===== src/rtl/avalon_frame_reader.sv =====
// avalon_frame_reader
//   Avalon-MM read master that fetches one frame of 16-bit pixels starting at
//   a programmed word address, buffers the returned words in a show-ahead
//   FIFO and presents them as a valid/ready stream with SOF/EOF markers.
// Ports
//   clk, rst           : clock (rising edge), asynchronous active-low reset
//   start, frame_base  : frame request pulse and first word address
//   busy, done         : frame in progress / one-cycle completion pulse
//   read_n, write_n, address, byteEnable_n, waitrequest,
//   readdatavalid, readData : Avalon-MM master interface (read only)
//   pix_data, pix_valid, pix_ready, pix_sof, pix_eof : pixel stream
//   err_overflow       : sticky unexpected or overflowing return
module avalon_frame_reader #(
  parameter int unsigned FRAME_WORDS = 76800,
  parameter int unsigned FIFO_DEPTH  = 8,
  parameter int unsigned ADDR_W      = 32
) (
  input  logic              clk,
  input  logic              rst,
  input  logic              start,
  input  logic [ADDR_W-1:0] frame_base,
  output logic              busy,
  output logic              done,
  output logic              read_n,
  output logic              write_n,
  output logic [ADDR_W-1:0] address,
  output logic [1:0]        byteEnable_n,
  input  logic              waitrequest,
  input  logic              readdatavalid,
  input  logic [15:0]       readData,
  output logic [15:0]       pix_data,
  output logic              pix_valid,
  input  logic              pix_ready,
  output logic              pix_sof,
  output logic              pix_eof,
  output logic              err_overflow
);

  localparam int unsigned CW = $clog2(FRAME_WORDS + 1);
  localparam int unsigned PW = $clog2(FIFO_DEPTH);

  typedef enum logic [1:0] {S_IDLE, S_ISSUE, S_DRAIN} state_t;

  state_t            state_q, state_d;
  logic [ADDR_W-1:0] address_q, address_d;
  logic [CW-1:0]     issued_q, issued_d;
  logic [CW-1:0]     accepted_q, accepted_d;
  logic [PW:0]       outst_q, outst_d;
  logic [PW:0]       fifo_cnt_q, fifo_cnt_d;
  logic [PW-1:0]     wr_ptr_q, wr_ptr_d;
  logic [PW-1:0]     rd_ptr_q, rd_ptr_d;
  logic              err_q, err_d;
  logic [15:0]       fifo_mem_q [FIFO_DEPTH];

  logic fifo_empty, fifo_full, pop, push, rtn_ok, rd_req, issue, credit_ok;

  assign fifo_empty = (fifo_cnt_q == '0);
  assign fifo_full  = (fifo_cnt_q == (PW+1)'(FIFO_DEPTH));
  assign pix_valid  = !fifo_empty;
  assign pop        = pix_valid & pix_ready;
  assign pix_data   = fifo_mem_q[rd_ptr_q];
  assign pix_sof    = pix_valid & (accepted_q == '0);
  assign pix_eof    = pix_valid & (accepted_q == CW'(FRAME_WORDS - 1));

  // Words in flight plus words buffered never exceed the FIFO size. The sum
  // cannot grow without an issue, so a request raised under a stall stays
  // raised until the slave takes it.
  assign credit_ok = ({1'b0, outst_q} + {1'b0, fifo_cnt_q}) < (PW+2)'(FIFO_DEPTH);
  assign rd_req    = (state_q == S_ISSUE) & credit_ok;
  assign issue     = rd_req & !waitrequest;

  // A return with nothing outstanding is dropped without touching the count;
  // a return into a full FIFO is only legal if the head leaves the same cycle.
  assign rtn_ok = readdatavalid & (outst_q != '0);
  assign push   = rtn_ok & (!fifo_full | pop);

  assign read_n       = !rd_req;
  assign write_n      = 1'b1;
  assign byteEnable_n = 2'b00;
  assign address      = address_q;
  assign err_overflow = err_q;
  assign done         = (state_q == S_DRAIN) & (accepted_q == CW'(FRAME_WORDS));
  assign busy         = (state_q != S_IDLE) & !done;

  always_comb begin
    state_d    = state_q;
    address_d  = address_q;
    issued_d   = issued_q;
    accepted_d = accepted_q + CW'(pop);
    case (state_q)
      S_IDLE: begin
        if (start) begin
          state_d    = S_ISSUE;
          address_d  = frame_base;
          issued_d   = '0;
          accepted_d = '0;
        end
      end
      S_ISSUE: begin
        if (issue) begin
          address_d = address_q + ADDR_W'(1);
          issued_d  = issued_q + CW'(1);
          if (issued_d == CW'(FRAME_WORDS)) state_d = S_DRAIN;
        end
      end
      S_DRAIN: begin
        if (done) state_d = S_IDLE;
      end
      default: state_d = S_IDLE;
    endcase
  end

  always_comb begin
    outst_d    = outst_q;
    fifo_cnt_d = fifo_cnt_q;
    wr_ptr_d   = wr_ptr_q;
    rd_ptr_d   = rd_ptr_q;
    err_d      = err_q;
    case ({issue, rtn_ok})
      2'b10:   outst_d = outst_q + (PW+1)'(1);
      2'b01:   outst_d = outst_q - (PW+1)'(1);
      default: outst_d = outst_q;
    endcase
    case ({push, pop})
      2'b10:   fifo_cnt_d = fifo_cnt_q + (PW+1)'(1);
      2'b01:   fifo_cnt_d = fifo_cnt_q - (PW+1)'(1);
      default: fifo_cnt_d = fifo_cnt_q;
    endcase
    if (push) wr_ptr_d = wr_ptr_q + PW'(1);
    if (pop)  rd_ptr_d = rd_ptr_q + PW'(1);
    if (readdatavalid & !push) err_d = 1'b1;
  end

  always_ff @(posedge clk or negedge rst) begin
    if (!rst) begin
      state_q    <= S_IDLE;
      address_q  <= '0;
      issued_q   <= '0;
      accepted_q <= '0;
      outst_q    <= '0;
      fifo_cnt_q <= '0;
      wr_ptr_q   <= '0;
      rd_ptr_q   <= '0;
      err_q      <= 1'b0;
    end else begin
      state_q    <= state_d;
      address_q  <= address_d;
      issued_q   <= issued_d;
      accepted_q <= accepted_d;
      outst_q    <= outst_d;
      fifo_cnt_q <= fifo_cnt_d;
      wr_ptr_q   <= wr_ptr_d;
      rd_ptr_q   <= rd_ptr_d;
      err_q      <= err_d;
    end
  end

  always_ff @(posedge clk) begin
    if (push) fifo_mem_q[wr_ptr_q] <= readData;
  end

endmodule


===== config.mk =====
export PLATFORM = ihp-sg13g2
export DESIGN_NAME = avalon_frame_reader
export DESIGN_NICKNAME = d
export VERILOG_FILES = /design/src/rtl/avalon_frame_reader.sv
export SDC_FILE = /design/constraint.sdc
export NUM_CORES = 1
export LEC_CHECK = 0
export BUFFER_PORTS_ARGS = -buffer_cell sg13g2_buf_2
export CORE_ASPECT_RATIO = 0.8
export CORE_MARGIN = 17
export CORE_UTILIZATION = 46
export CTS_CLUSTER_DIAMETER = 40
export DETAILED_ROUTE_END_ITERATION = 12
export PLACE_DENSITY_LB_ADDON = 0.15
export REMOVE_ABC_BUFFERS = 1
export SYNTH_ARGS = -nofsm -noshare
export SYNTH_HDL_FRONTEND = slang
export SYNTH_SLANG_ARGS = --single-unit

===== constraint.sdc =====
create_clock -name clk -period 1.5 [get_ports clk]
set_clock_uncertainty 0.05 [all_clocks]
set_input_delay 0.15 -clock clk [delete_from_list [all_inputs] [get_ports clk]]
set_output_delay 0.15 -clock clk [all_outputs]
set_load 0.02 [all_outputs]

# Word-level counts from Yosys, hierarchy flattened
# Memory sizes are Yosys's and may differ from the RTL's.
# Cells that the tools add are included.
# totals
register_bits,83
ram_bits,128
in_bits,54
output_inout_bits,58
elab_cells,79
mem_count,1
# classes
n_addsub,10
order_cmp,1
n_eq_ne,14
muxes,17
bitwise,11
n_reduce_logical,16
# memory_table
memory,words,word_bits,rd,rd_clocked_by_memory_dff,write_ports,line_no,text
fifo_mem_q,8,16,1,0,1,53,logic [15:0] fifo_mem_q [FIFO_DEPTH];
# ops
op,count
2-to-1 mux 17 bit,4
2-to-1 mux 32 bit,2
one-hot mux 32 bit (2 select lines),1
equality test 17 bit (second input constant),3
one-hot mux 17 bit (2 select lines),1
adder 32 x 1 -> 32 bit (second input constant),1
adder 17 x 1 -> 17 bit,1
adder 17 x 1 -> 17 bit (second input constant),1
zero test 17 bit,1
one-hot mux 4 bit (2 select lines),2
AND 1 bit,10
adder 4 x 1 -> 4 bit (second input constant),2
2-to-1 mux 2 bit,4
nonzero test 2 bit,4
subtractor 4 x 1 -> 4 bit (second input constant),2
adder 3 x 1 -> 3 bit (second input constant),2
equality test 2 x 1 -> 1 bit (second input constant),3
equality test 2 bit (second input constant),3
zero test 1 bit,6
inequality test 2 bit (second input constant),3
one-hot mux 2 bit (3 select lines),1
adder 4 x 4 -> 5 bit,1
< comparator 5 x 4 -> 1 bit (second input constant),1
equality test 4 bit (second input constant),1
other kinds (8),9

# Depth between registers and ports, before layout
# Gate-level depths: netlist of run 1.
# logic_depth
ltp_word,7
mapped_depth,11

# Least setup slack after synthesis of run 1
# Ideal clock, no wire load.
# synth_timing
path_type,register -> output
start,reg rd_ptr_q[0]
end,out pix_data[0]
arrival_time_ns,1.240
required_time_ns,1.300
slack_ns,0.060
path_stages_with_launch,5
cell_sequence,dfrbpq_1 -> buf_1 -> buf_1 -> mux4_1 -> mux2_1
# synth_between
elab_chain_len,1
# synth_rtl
item,line_no,text
start: declaration,51,"logic [PW-1:0] rd_ptr_q, rd_ptr_d;"
start signal: assignment,153,rd_ptr_q <= rd_ptr_d;
memory read (8 x 16 bit),--,
end: declaration,31,"output logic [15:0] pix_data,"
# Every way passes these cells.

# Worst setup path in the final report of run 1
# layout_timing
start,reg outst_q[0]
end,mem fifo_mem_q[3][14]
# layout_between
elab_chain_len,5
# layout_rtl
item,line_no,text
start: declaration,48,"logic [PW:0] outst_q, outst_d;"
start signal: assignment,150,outst_q <= outst_d;
nonzero test 4 bit,74,assign rtn_ok = readdatavalid & (outst_q != '0);
AND 1 bit,74,
AND 1 bit,75,assign push = rtn_ok & (!fifo_full | pop);
2-to-1 mux 1 bit,159,if (push) fifo_mem_q[wr_ptr_q] <= readData;
2-to-1 mux 1 bit (not written as such),159,
end: declaration,53,
# Every way passes these cells.

==> results.py, run 1 <==
metrics = {
    "die": {
        "fp.dieH_um": 217,
        "dieArea_um2": 57200,
        "start_util_pct": 46.6,
        "io_pins": 112,
        "die_w_um": 263,
        "core_um2": 41500,
        "rows": 48,
        "tapCellCount": 0,
    },
    "routing": {
        "routedWlPerCell_um": 26.5,
        "via_per_inst": 5.77,
        "drc": 0,
        "ant_nets": 0,
        "drtPass1Iterations": 4,
        "vias": 7604,
        "routed_wirelength_um": 34900,
        "drt_iter0_markers": 220,
    },
    "pwr": {
        "power_density_nw_per_um2": 952,
        "power_mw": 23.4,
        "switching_share_pct": 20.8,
        "switchingPower_mw": 4.88,
        "pwr-share-clk_pct": 30.1,
        "p_leak_nw": 1250,
        "seq_power_share_pct": 47.1,
        "p_int_mw": 18.6,
        "peakVddDrop_mv": 14.0,
        "combPwrFrac_pct": 22.8,
    },
    "setup_path": {
        "r2r_start": "outst_q[0]$_DFFE_PN0P_",
        "crit_path_end_kind": "flop",
        "critPathLaunchType": "flop",
        "worstPathArrival_ns": 1.60,
        "cp-endpoint": "fifo_mem_q[3][14]$_DFFE_PP_",
        "cp-startpoint": "outst_q[0]$_DFFE_PN0P_",
        "cp_cell_sequence": "nor4_1 > nand2b_2 > or2_1 > nor3_1 > buf_4 > mux2_1",
        "rrSetupSlack_ns": 0.03,
        "ff2ff_path_depth": 6,
        "r2r-end": "fifo_mem_q[3][14]$_DFFE_PP_",
        "worstSetupPathType": "reg -> reg",
        "crit_family": "simple AND/OR/NAND/NOR gates",
        "path_max_fanout": 7,
        "critical_path_buf_inv_count": 1,
        "slowest_delay_ns": 0.38,
        "crit_slowest_cell": "nor3_1",
        "critPathRequiredTime_ns": 1.63,
        "cp_num_cells": 6,
    },
    "global_routing": {
        "grt_max_degree": 9,
        "grt_pass1_vias": 8231,
        "groute.usage.overall_pct": 7.90,
        "grt_pass1_wl_um": 54400,
        "overflow": 0,
        "antenna_found_initial": 0,
    },
    "run": {
        "maxCapViolCount": 0,
    },
    "placement": {
        "port-buffer-count": 108,
        "place_congestion": 0.477,
        "dpl.hpwl_um": 26200,
        "pre_cts_ws_ns": -0.0190,
        "dpl_cell_area_um2": 21600,
        "dp_cells": 1221,
    },
    "sta": {
        "drv_fanout": 0,
        "worstMarginPinSlew_ns": 0.447,
        "rsz0062_at_grt": "yes",
        "slew_headroom_pct": 82.2,
        "setup_ws_ns": 0.0255,
        "slew_violations": 0,
        "period_share_pct": 98.3,
        "hold_violations": 0,
        "fmax_mhz": 678,
        "fin_crit_ns": 1.47,
        "setup_viol": 0,
    },
    "cells_and_area": {
        "seq_area_um2": 10300,
        "drive_gt1_share_pct": 20.7,
        "final_cell_count_no_fill": 1318,
        "insertedDiodeCount": 0,
        "layout.nets": 1345,
        "postLayoutCellArea_um2": 24600,
        "area_growth_syn_to_layout_pct": 27.3,
        "multiInputGateArea_um2": 8120,
        "nFillCells": 2083,
    },
    "synth": {
        "ys_ff_latch": 211,
        "synth.distinct_cells": 38,
        "yosys_warnings": 1,
        "synthCells": 937,
        "netlist_area_um2": 19300,
        "seq_area_frac_synth_pct": 53.4,
        "synth.avg_cell_area_um2": 20.6,
    },
    "clock_network": {
        "cts.path.max_buffers": 3,
        "clk_latency_ns": 0.30,
        "htreeDepth": 3,
        "clkTransAtPathRegs_ns": 0.02,
        "cts_buffers": 48,
        "cts_tree": "built",
        "root_buffer": "buf_8",
        "cts_num_sinks": 211,
    },
    "outcome": {
        "status": "finished, final reports clean",
    },
    "min_path": {
        "hp-class": "in -> reg",
    },
}
## worst min-delay path by stage
stage	start	end	slack (ns)	cells after the start
6_report	frame_base[0]	address[0]$_DFFE_PN0P_	0.03	3
5_1_grt	frame_base[1]	address[1]$_DFFE_PN0P_	0.003	3
4_1_cts	frame_base[11]	address[11]$_DFFE_PN0P_	0.008	3
3_5_place_dp	err_overflow$_DFFE_PN0P_	err_overflow$_DFFE_PN0P_	0.23	1
3_3_place_gp	err_overflow$_DFFE_PN0P_	err_overflow$_DFFE_PN0P_	0.22	1
2_1_floorplan	rst	accepted_q[0]$_DFF_PN0_	0.20	0
## area by class of cell
class / count / share of cell area (%)
inverters: 23 / 0.508
repair buffers: 268 / 10.7
multi-input cells: 608 / 33.0
clock buffers: 57 / 9.35
clock inverters: 20 / 0.641
flip-flops and latches: 211 / 42.0
tie cells: 131 / 3.86
## cell families after synthesis
group | synth area share (%)
DFF | 53.4
xor gates and xnor gates | 1.88
other | 0.0750
and+or+nand+nor | 11.8
AOI/OAI and AO/OA | 7.59
muxes | 20.1
buffers and inverters | 5.11
## per-stage QoR
step                util (%)  setup TNS, ns  hold slack (ns)
floorplan                  -        -101.21            0.197
global placement        52.1              0            0.224
detailed placement      52.1         -0.105            0.232
CTS                     58.2       -0.00238          0.00763
global route            59.3          -3.92          0.00289
finish                  59.3              0           0.0270
## cell usage in the layout, fill, tap and decap left out, types with 12 or more instances in the layout
master and instances:
dfrbpq_1 208, mux2_1 146, buf_2 142, tiehi 129, buf_1 96, o21ai_1 73
nand2_1 51, nor2_1 50, a21oi_1 47, buf_16 47, nand3_1 39, mux4_1 32
inv_1 28, buf_8 25, nor3_1 17, a21o_1 16, xnor2_1 13, nand2b_1 13
nand4_1 13, buf_4 13, xor2_1 12
## layer usage
metal	part of all wire, %	vias up	wire length [µm]	global-route usage (%)
Metal4	1.1	0	369	0
Metal3	49	82	16900	14.4
Metal5	0	-	0	0
Metal1	-	4127	-	-
Metal2	50	3395	17600	17.4
## cells in the mapped netlist
library cell / n / area, µm²
nor2_1: 52 / 377
or4_1: 2 / 29.0
nand3_1: 39 / 354
xor2_1: 12 / 174
or2_1: 8 / 72.6
or3_1: 1 / 12.7
tiehi: 1 / 7.26
xnor2_1: 13 / 189
nand2b_1: 14 / 127
a221oi_1: 1 / 14.5
or2_2: 1 / 10.9
buf_2: 25 / 227
dfrbpq_1: 211 / 10300
nor4_2: 4 / 87.1
buf_1: 52 / 377
nand2_2: 1 / 10.9
nor2b_1: 5 / 45.4
nand2_1: 53 / 385
nand4_1: 13 / 142
a22oi_1: 11 / 119
a21oi_1: 47 / 426
buf_4: 13 / 189
tielo: 1 / 7.26
a21oi_2: 2 / 29.0
o21ai_1: 73 / 662
and2_1: 10 / 90.7
buf_8: 3 / 70.8
mux2_1: 147 / 2670
nor4_1: 15 / 163
mux4_1: 32 / 1220
nor3_2: 1 / 16.3
a21o_1: 17 / 216
nor2_2: 3 / 32.7
nor3_1: 19 / 172
and3_1: 6 / 76.2
inv_1: 23 / 125
nand3b_1: 3 / 38.1
and4_1: 3 / 43.5
## registers in the layout (all words and copies together), names as in the netlist
register	flops
rd_ptr_q	3
err_overflow	1
issued_q	17
fifo_cnt_q	4
state_q	2
fifo_mem_q	128
outst_q	4
wr_ptr_q	3
accepted_q	17
address	32
## worst reg2reg max path, stage delays in order (launching register included)
cell and delay [ns]:
dfrbpq_1 0.18, nor4_1 0.05, nand2b_2 0.12, or2_1 0.14
nor3_1 0.38, buf_4 0.26, mux2_1 0.18
## power groups by stage
stage / registers, mW / clock network (mW) / logic [mW]
after floorplan: 11.1 / 0 / 3.57
after global placement: 11.1 / 0 / 4.99
after detailed placement: 11.1 / 0 / 5.02
after CTS: 11.0 / 7.11 / 5.07
after global routing: 11.2 / 7.35 / 5.79
final: 11.0 / 7.05 / 5.35
## repair_timing
action,in CTS,in global routing
resized for setup,10,44
pin swaps,1,18
hold buffers,2,0
setup buffers,0,18
setup endpoints to repair,41,170
endpoints found under the hold margin,2,0
No activity file was read; power rests on OpenSTA's default activity.
==> inputs of run 2 (changes only) <==
- BUFFER_PORTS_ARGS: -buffer_cell sg13g2_buf_2 -> unset
- DONT_BUFFER_PORTS: unset -> 1
==> run 2 against run 1 <==
  * The flow now finishes with violations (fanout limit)
  * Combinational power is 12% lower
  * Flip-flop and latch count stayed put
  * Fmax is 4.0% higher
  * Critical endpoint is now address[16]$_DFFE_PN0P_
  * Via count is 2.2% lower
  * Non-clock buffer count is 75 lower
  * Critical path depth is 2 higher
  * Sequential share of layout area is 1.0 points higher
  * Core utilization is 1.4 points lower
  * Worst hold slack worse by 0.019 ns
  * Largest power group unchanged
  * Critical path type unchanged
  * Highest routed layer is now Metal5
  * Clock power is 4.5% lower
  * Clock-buffer cell count is 2 lower
==> results.py, run 2 (same netlist as run 1, synthesis figures left out) <==
metrics = {
    "outcome": {
        "status": "finished, violations left",
        "failed_checks": "fanout limit",
    },
    "sta": {
        "period_share_pct": 94.5,
        "slew_headroom_pct": 73.0,
        "hold_slack_ns": 0.00770,
        "drv_fanout": 3,
        "slew_violations": 0,
        "fin_crit_ns": 1.42,
        "hold_violations": 0,
        "worstMarginPinSlew_ns": 0.676,
        "fmax_mhz": 706,
        "setup_viol": 0,
        "rsz0062_at_grt": "yes",
    },
    "routing": {
        "routed_wirelength_um": 35800,
        "via_per_inst": 5.98,
        "drt_iter0_markers": 200,
        "drtPass1Iterations": 4,
        "ant_nets": 0,
        "vias": 7433,
        "routedWlPerCell_um": 28.8,
        "drc": 0,
    },
    "die": {
        "rows": 48,
        "start_util_pct": 46.6,
        "die_w_um": 263,
        "core_um2": 41500,
        "dieArea_um2": 57200,
        "io_pins": 112,
        "tapCellCount": 0,
        "fp.dieH_um": 217,
    },
    "pwr": {
        "switchingPower_mw": 4.74,
        "peakVddDrop_mv": 12.7,
        "combPwrFrac_pct": 21.0,
        "power_density_nw_per_um2": 939,
        "pwr-share-clk_pct": 29.8,
        "switching_share_pct": 21.0,
        "p_leak_nw": 1280,
        "p_int_mw": 17.8,
        "seq_power_share_pct": 49.2,
    },
    "global_routing": {
        "grt_pass1_wl_um": 54600,
        "antenna_found_initial": 0,
        "grt_pass1_vias": 8025,
        "groute.usage.overall_pct": 8.00,
        "overflow": 0,
        "grt_max_degree": 56,
    },
    "setup_path": {
        "critPathLaunchType": "flop",
        "worstPathArrival_ns": 1.54,
        "crit_path_end_kind": "flop",
        "path_max_fanout": 3,
        "worstSetupPathType": "reg -> reg",
        "ff2ff_path_depth": 8,
        "critPathRequiredTime_ns": 1.62,
    },
    "cells_and_area": {
        "largest_register": "fifo_mem_q",
        "mostFrequentLayoutCells": "dfrbpq_1 (208), mux2_1 (143), tiehi (129), buf_1 (90), o21ai_1 (73)",
        "layout_commonest_cell": "dfrbpq_1",
        "area_growth_syn_to_layout_pct": 24.3,
        "multiInputGateArea_um2": 8120,
        "drive_gt1_share_pct": 13.0,
        "layout.nets": 1270,
        "final_cell_count_no_fill": 1243,
        "seq_area_um2": 10300,
        "insertedDiodeCount": 0,
        "largest_register_ffs": 128,
        "nFillCells": 2100,
    },
    "placement": {
        "dp_cells": 1105,
        "port-buffer-count": 0,
        "place_congestion": 0.473,
        "dpl.hpwl_um": 25300,
    },
    "clock_network": {
        "cts_num_sinks": 211,
        "clk_latency_ns": 0.30,
        "cts.path.max_buffers": 3,
        "root_buffer": "buf_8",
        "cts_buffers": 48,
        "clkTransAtPathRegs_ns": 0.02,
        "htreeDepth": 3,
        "cts_tree": "built",
    },
    "min_path": {
        "hp-class": "in -> reg",
        "whs_path_depth": 3,
    },
    "run": {
        "maxCapViolCount": 0,
    },
}
## run 2: cell types whose count changed in the layout (fill, tap and decap cells not counted), moves of 2 or more
cell,previous run,this run
buf_2,142,33
mux2_1,146,143
mux2_2,1,4
buf_1,96,90
buf_4,13,9
dlygate4sd3_1,2,50
nor3_1,17,15
inv_1,28,26
buf_16,47,40
nor3_2,3,5
inv_2,9,14
## run 2: power by group through the flow
stage	clock [mW]	sequential [mW]	combinational, mW
finish	6.73	11.1	4.73
CTS	6.80	11.1	4.67
detailed placement	0	11.1	4.52
global placement	0	11.1	4.47
global route	7.04	11.3	5.14
floorplan	0	11.1	3.57
## run 2: through the flow
stage               instance area (µm²)  setup slack, ns  util, %  power, mW  setup TNS, ns
floorplan                         19400           -0.802        -       14.7        -101.21
global placement                  20600           0.0164     49.6       15.6              0
detailed placement                20600          -0.0346     49.6       15.7         -0.347
CTS                               23700          0.00335     57.1       22.6              0
global route                      24000          -0.0370     57.9       23.5         -0.113
finish                            24000           0.0828     57.9       22.6              0
## run 2: final timing paths
path	start	slack (ns)	to
worst max-delay path	address[3]$_DFFE_PN0P_	0.08	address[16]$_DFFE_PN0P_
worst min-delay path	readdatavalid	0.008	outst_q[3]$_DFFE_PN0P_
worst max register to register	address[3]$_DFFE_PN0P_	0.08	address[16]$_DFFE_PN0P_
worst min register to register	issued_q[5]$_DFFE_PN0P_	0.25	issued_q[5]$_DFFE_PN0P_
max in group asynchronous	rst	0.48	fifo_cnt_q[2]$_DFFE_PN0P_
min in group asynchronous	rst	0.51	address[30]$_DFFE_PN0P_
## run 2: worst max-delay path: stages, from the launching register on
cell and delay, ns:
dfrbpq_1 0.18, nand4_1 0.21, buf_1 0.13, nor4_2 0.20, nand4_1 0.16, buf_2 0.12, o21ai_1 0.09, a21oi_1 0.09
a21oi_2 0.07
## run 2: repair_timing
item	4_1_cts	5_1_grt
setup buffers	0	6
pin swaps	0	11
hold buffers	46	4
resized for setup	7	31
endpoints found under the hold margin	187	8
setup endpoints to repair	35	137
## run 2: final cells by class
| type | instances | area share, % |
|---|---|---|
| timing repair buffer | 193 | 8.98 |
| sequential | 211 | 43.0 |
| multi-input combinational | 608 | 33.8 |
| inverter | 23 | 0.521 |
| clock buffer | 55 | 9.02 |
| tie | 131 | 3.95 |
| clock inverter | 22 | 0.717 |
## run 2: per-layer routing
layer   GRT usage (%)  routed length [µm]  vias to the layer above
Metal5              0                   4                        -
Metal4              0                 321                        2
Metal3           14.8               17900                       74
Metal2           17.4               17600                     3383
Metal1              -                   -                     3974
==> inputs of run 3 (changes only) <==
- PLACE_DENSITY: unset -> 0.66
- PLACE_DENSITY_LB_ADDON: 0.15 -> unset
==> run 3 against run 2 <==
  * The flow still finishes with violations (fanout limit)
  * Register-to-register slack got worse by 0.07 ns
  * Sequential share of layout area down 0.30 points
  * First-iteration DRC count rose by 36%
  * Cell count up 0.48%
  * Critical path depth is 1 higher
  * Final area grew 0.70%
  * Die area is the same
  * Critical endpoint is now fifo_mem_q[1][11]$_DFFE_PP_
  * Largest power group unchanged
  * Highest routed layer is now Metal4
==> results.py, run 3 (same netlist as run 1, synthesis figures left out) <==
metrics = {
    "clock_network": {
        "clk_latency_ns": 0.30,
        "cts_num_sinks": 211,
        "root_buffer": "buf_8",
        "clkTransAtPathRegs_ns": 0.02,
        "cts_buffers": 48,
        "htreeDepth": 3,
        "cts_tree": "built",
        "cts.path.max_buffers": 3,
    },
    "cells_and_area": {
        "drive_gt1_share_pct": 12.9,
        "area_growth_syn_to_layout_pct": 25.2,
        "seq_area_um2": 10300,
        "largest_register": "fifo_mem_q",
        "postLayoutCellArea_um2": 24200,
        "nFillCells": 2021,
        "final_cell_count_no_fill": 1249,
        "largest_register_ffs": 128,
        "layout_commonest_cell": "dfrbpq_1",
        "mostFrequentLayoutCells": "dfrbpq_1 (208), mux2_1 (147), tiehi (129), buf_1 (88), o21ai_1 (73)",
        "insertedDiodeCount": 0,
        "layout.nets": 1277,
        "multiInputGateArea_um2": 8120,
    },
    "routing": {
        "routed_wirelength_um": 35500,
        "wl_metal2_um": 17700,
        "drtPass1Iterations": 4,
        "drt_iter0_markers": 271,
        "vias": 7608,
        "via_per_inst": 6.09,
        "routed-wl-metal3_um": 17000,
        "wl_metal4_um": 828,
        "ant_nets": 0,
        "routedWlPerCell_um": 28.4,
        "drc": 0,
    },
    "die": {
        "core_um2": 41500,
        "fp.dieH_um": 217,
        "start_util_pct": 46.6,
        "rows": 48,
        "die_w_um": 263,
        "dieArea_um2": 57200,
        "io_pins": 112,
        "tapCellCount": 0,
    },
    "sta": {
        "period_share_pct": 98.8,
        "setup_ws_ns": 0.0177,
        "slew_violations": 0,
        "drv_fanout": 3,
        "setup_viol": 0,
        "fin_crit_ns": 1.48,
        "hold_violations": 0,
        "slew_headroom_pct": 67.1,
        "worstMarginPinSlew_ns": 0.824,
        "hold_slack_ns": 0.0217,
        "fmax_mhz": 675,
        "fin_tns_setup_ns": 0,
        "rsz0062_at_grt": "yes",
    },
    "setup_path": {
        "crit_path_end_kind": "flop",
        "cp-startpoint": "outst_q[0]$_DFFE_PN0P_",
        "r2r_start": "outst_q[0]$_DFFE_PN0P_",
        "critPathLaunchType": "flop",
        "critPathRequiredTime_ns": 1.63,
        "crit_top_cell": "buf_4",
        "crit_family": "simple AND/OR/NAND/NOR gates",
        "path_max_fanout": 8,
        "critical_path_buf_inv_count": 3,
        "worstSetupPathType": "reg -> reg",
        "crit_slowest_cell": "dfrbpq_1",
        "worstPathArrival_ns": 1.61,
        "slowest_delay_ns": 0.19,
        "cp_cell_sequence": "nor4_2 > nand2b_1 > or2_1 > buf_4 > nor2_1 > nand3_1 > buf_4 > buf_4 > mux2_1",
    },
    "pwr": {
        "peakVddDrop_mv": 12.7,
        "p_leak_nw": 1280,
        "power_density_nw_per_um2": 940,
    },
    "global_routing": {
        "grt_pass1_wl_um": 53400,
        "grt_max_degree": 84,
        "groute.usage.overall_pct": 7.79,
        "antenna_found_initial": 0,
        "overflow": 0,
        "grt_pass1_vias": 7886,
    },
    "outcome": {
        "status": "finished, violations left",
        "failed_checks": "fanout limit",
    },
    "run": {
        "maxCapViolCount": 0,
    },
    "placement": {
        "dpl.hpwl_um": 24900,
        "dp_cells": 1109,
        "port-buffer-count": 0,
        "place_congestion": 0.460,
        "dpl_cell_area_um2": 20500,
        "pre_cts_ws_ns": -0.172,
    },
    "min_path": {
        "hp-class": "in -> async",
    },
}
run 3: cell types whose count changed in the layout (fill, tap and decap cells not counted), sizes merged:
cell	delta
inv	-3
dlygate4sd3	+1
buf	+8
run 3: layout make-up:
class                   instances  area share, %
clock inverters                19          0.577
flip-flops and latches        211           42.7
clock buffers                  57           9.33
inverters                      23          0.517
repair buffers                200           9.38
tie cells                     131           3.93
multi-input cells             608           33.5
run 3: final timing paths:
check	endpoint	depth (start not counted)	slack, ns
min in group clk	fifo_cnt_q[2]$_DFFE_PN0P_	3	0.02
max reg2reg	fifo_mem_q[1][11]$_DFFE_PP_	9	0.02
min reg2reg	issued_q[2]$_DFFE_PN0P_	1	0.25
min	address[1]$_DFFE_PN0P_	1	0.02
max in group asynchronous	accepted_q[0]$_DFF_PN0_	1	0.34
max	fifo_mem_q[1][11]$_DFFE_PP_	9	0.02
run 3: metrics by stage:
step / util, % / total power [mW]
finish: 58.3 / 22.7
global route: 58.3 / 23.6
CTS: 57.2 / 22.7
detailed placement: 49.4 / 15.6
global placement: 49.4 / 15.6
floorplan: - / 14.7
run 3: what timing repair did:
item,4_1_cts,5_1_grt
setup buffers,4,8
gates resized for setup,11,52
endpoints found under the hold margin,241,8
endpoints found under the setup margin,53,176
hold buffers,46,6
pin swaps,5,9
run 3: worst register-to-register path, stage delays in order, from the launching register on:
cell,delay (ns)
dfrbpq_1,0.19
nor4_2,0.05
nand2b_1,0.09
or2_1,0.16
buf_4,0.12
nor2_1,0.16
nand3_1,0.16
buf_4,0.12
buf_4,0.11
mux2_1,0.15
run 3: power by group:
| group | total, mW | internal, mW | switching, mW |
|---|---|---|---|
| sequential | 11.1 | 10.3 | 0.772 |
| clock | 6.92 | 4.84 | 2.07 |
| combinational | 4.78 | 2.85 | 1.93 |
| total | 22.7 | 18.0 | 4.77 |
run 3: routing by layer:
| layer | vias up | part of all wire, % | GRT usage (%) |
|---|---|---|---|
| Metal1 | 3989 | - | - |
| Metal2 | 3486 | 50 | 17.5 |
| Metal3 | 133 | 48 | 13.8 |
| Metal4 | 0 | 2.3 | 0.149 |
| Metal5 | - | 0 | 0 |
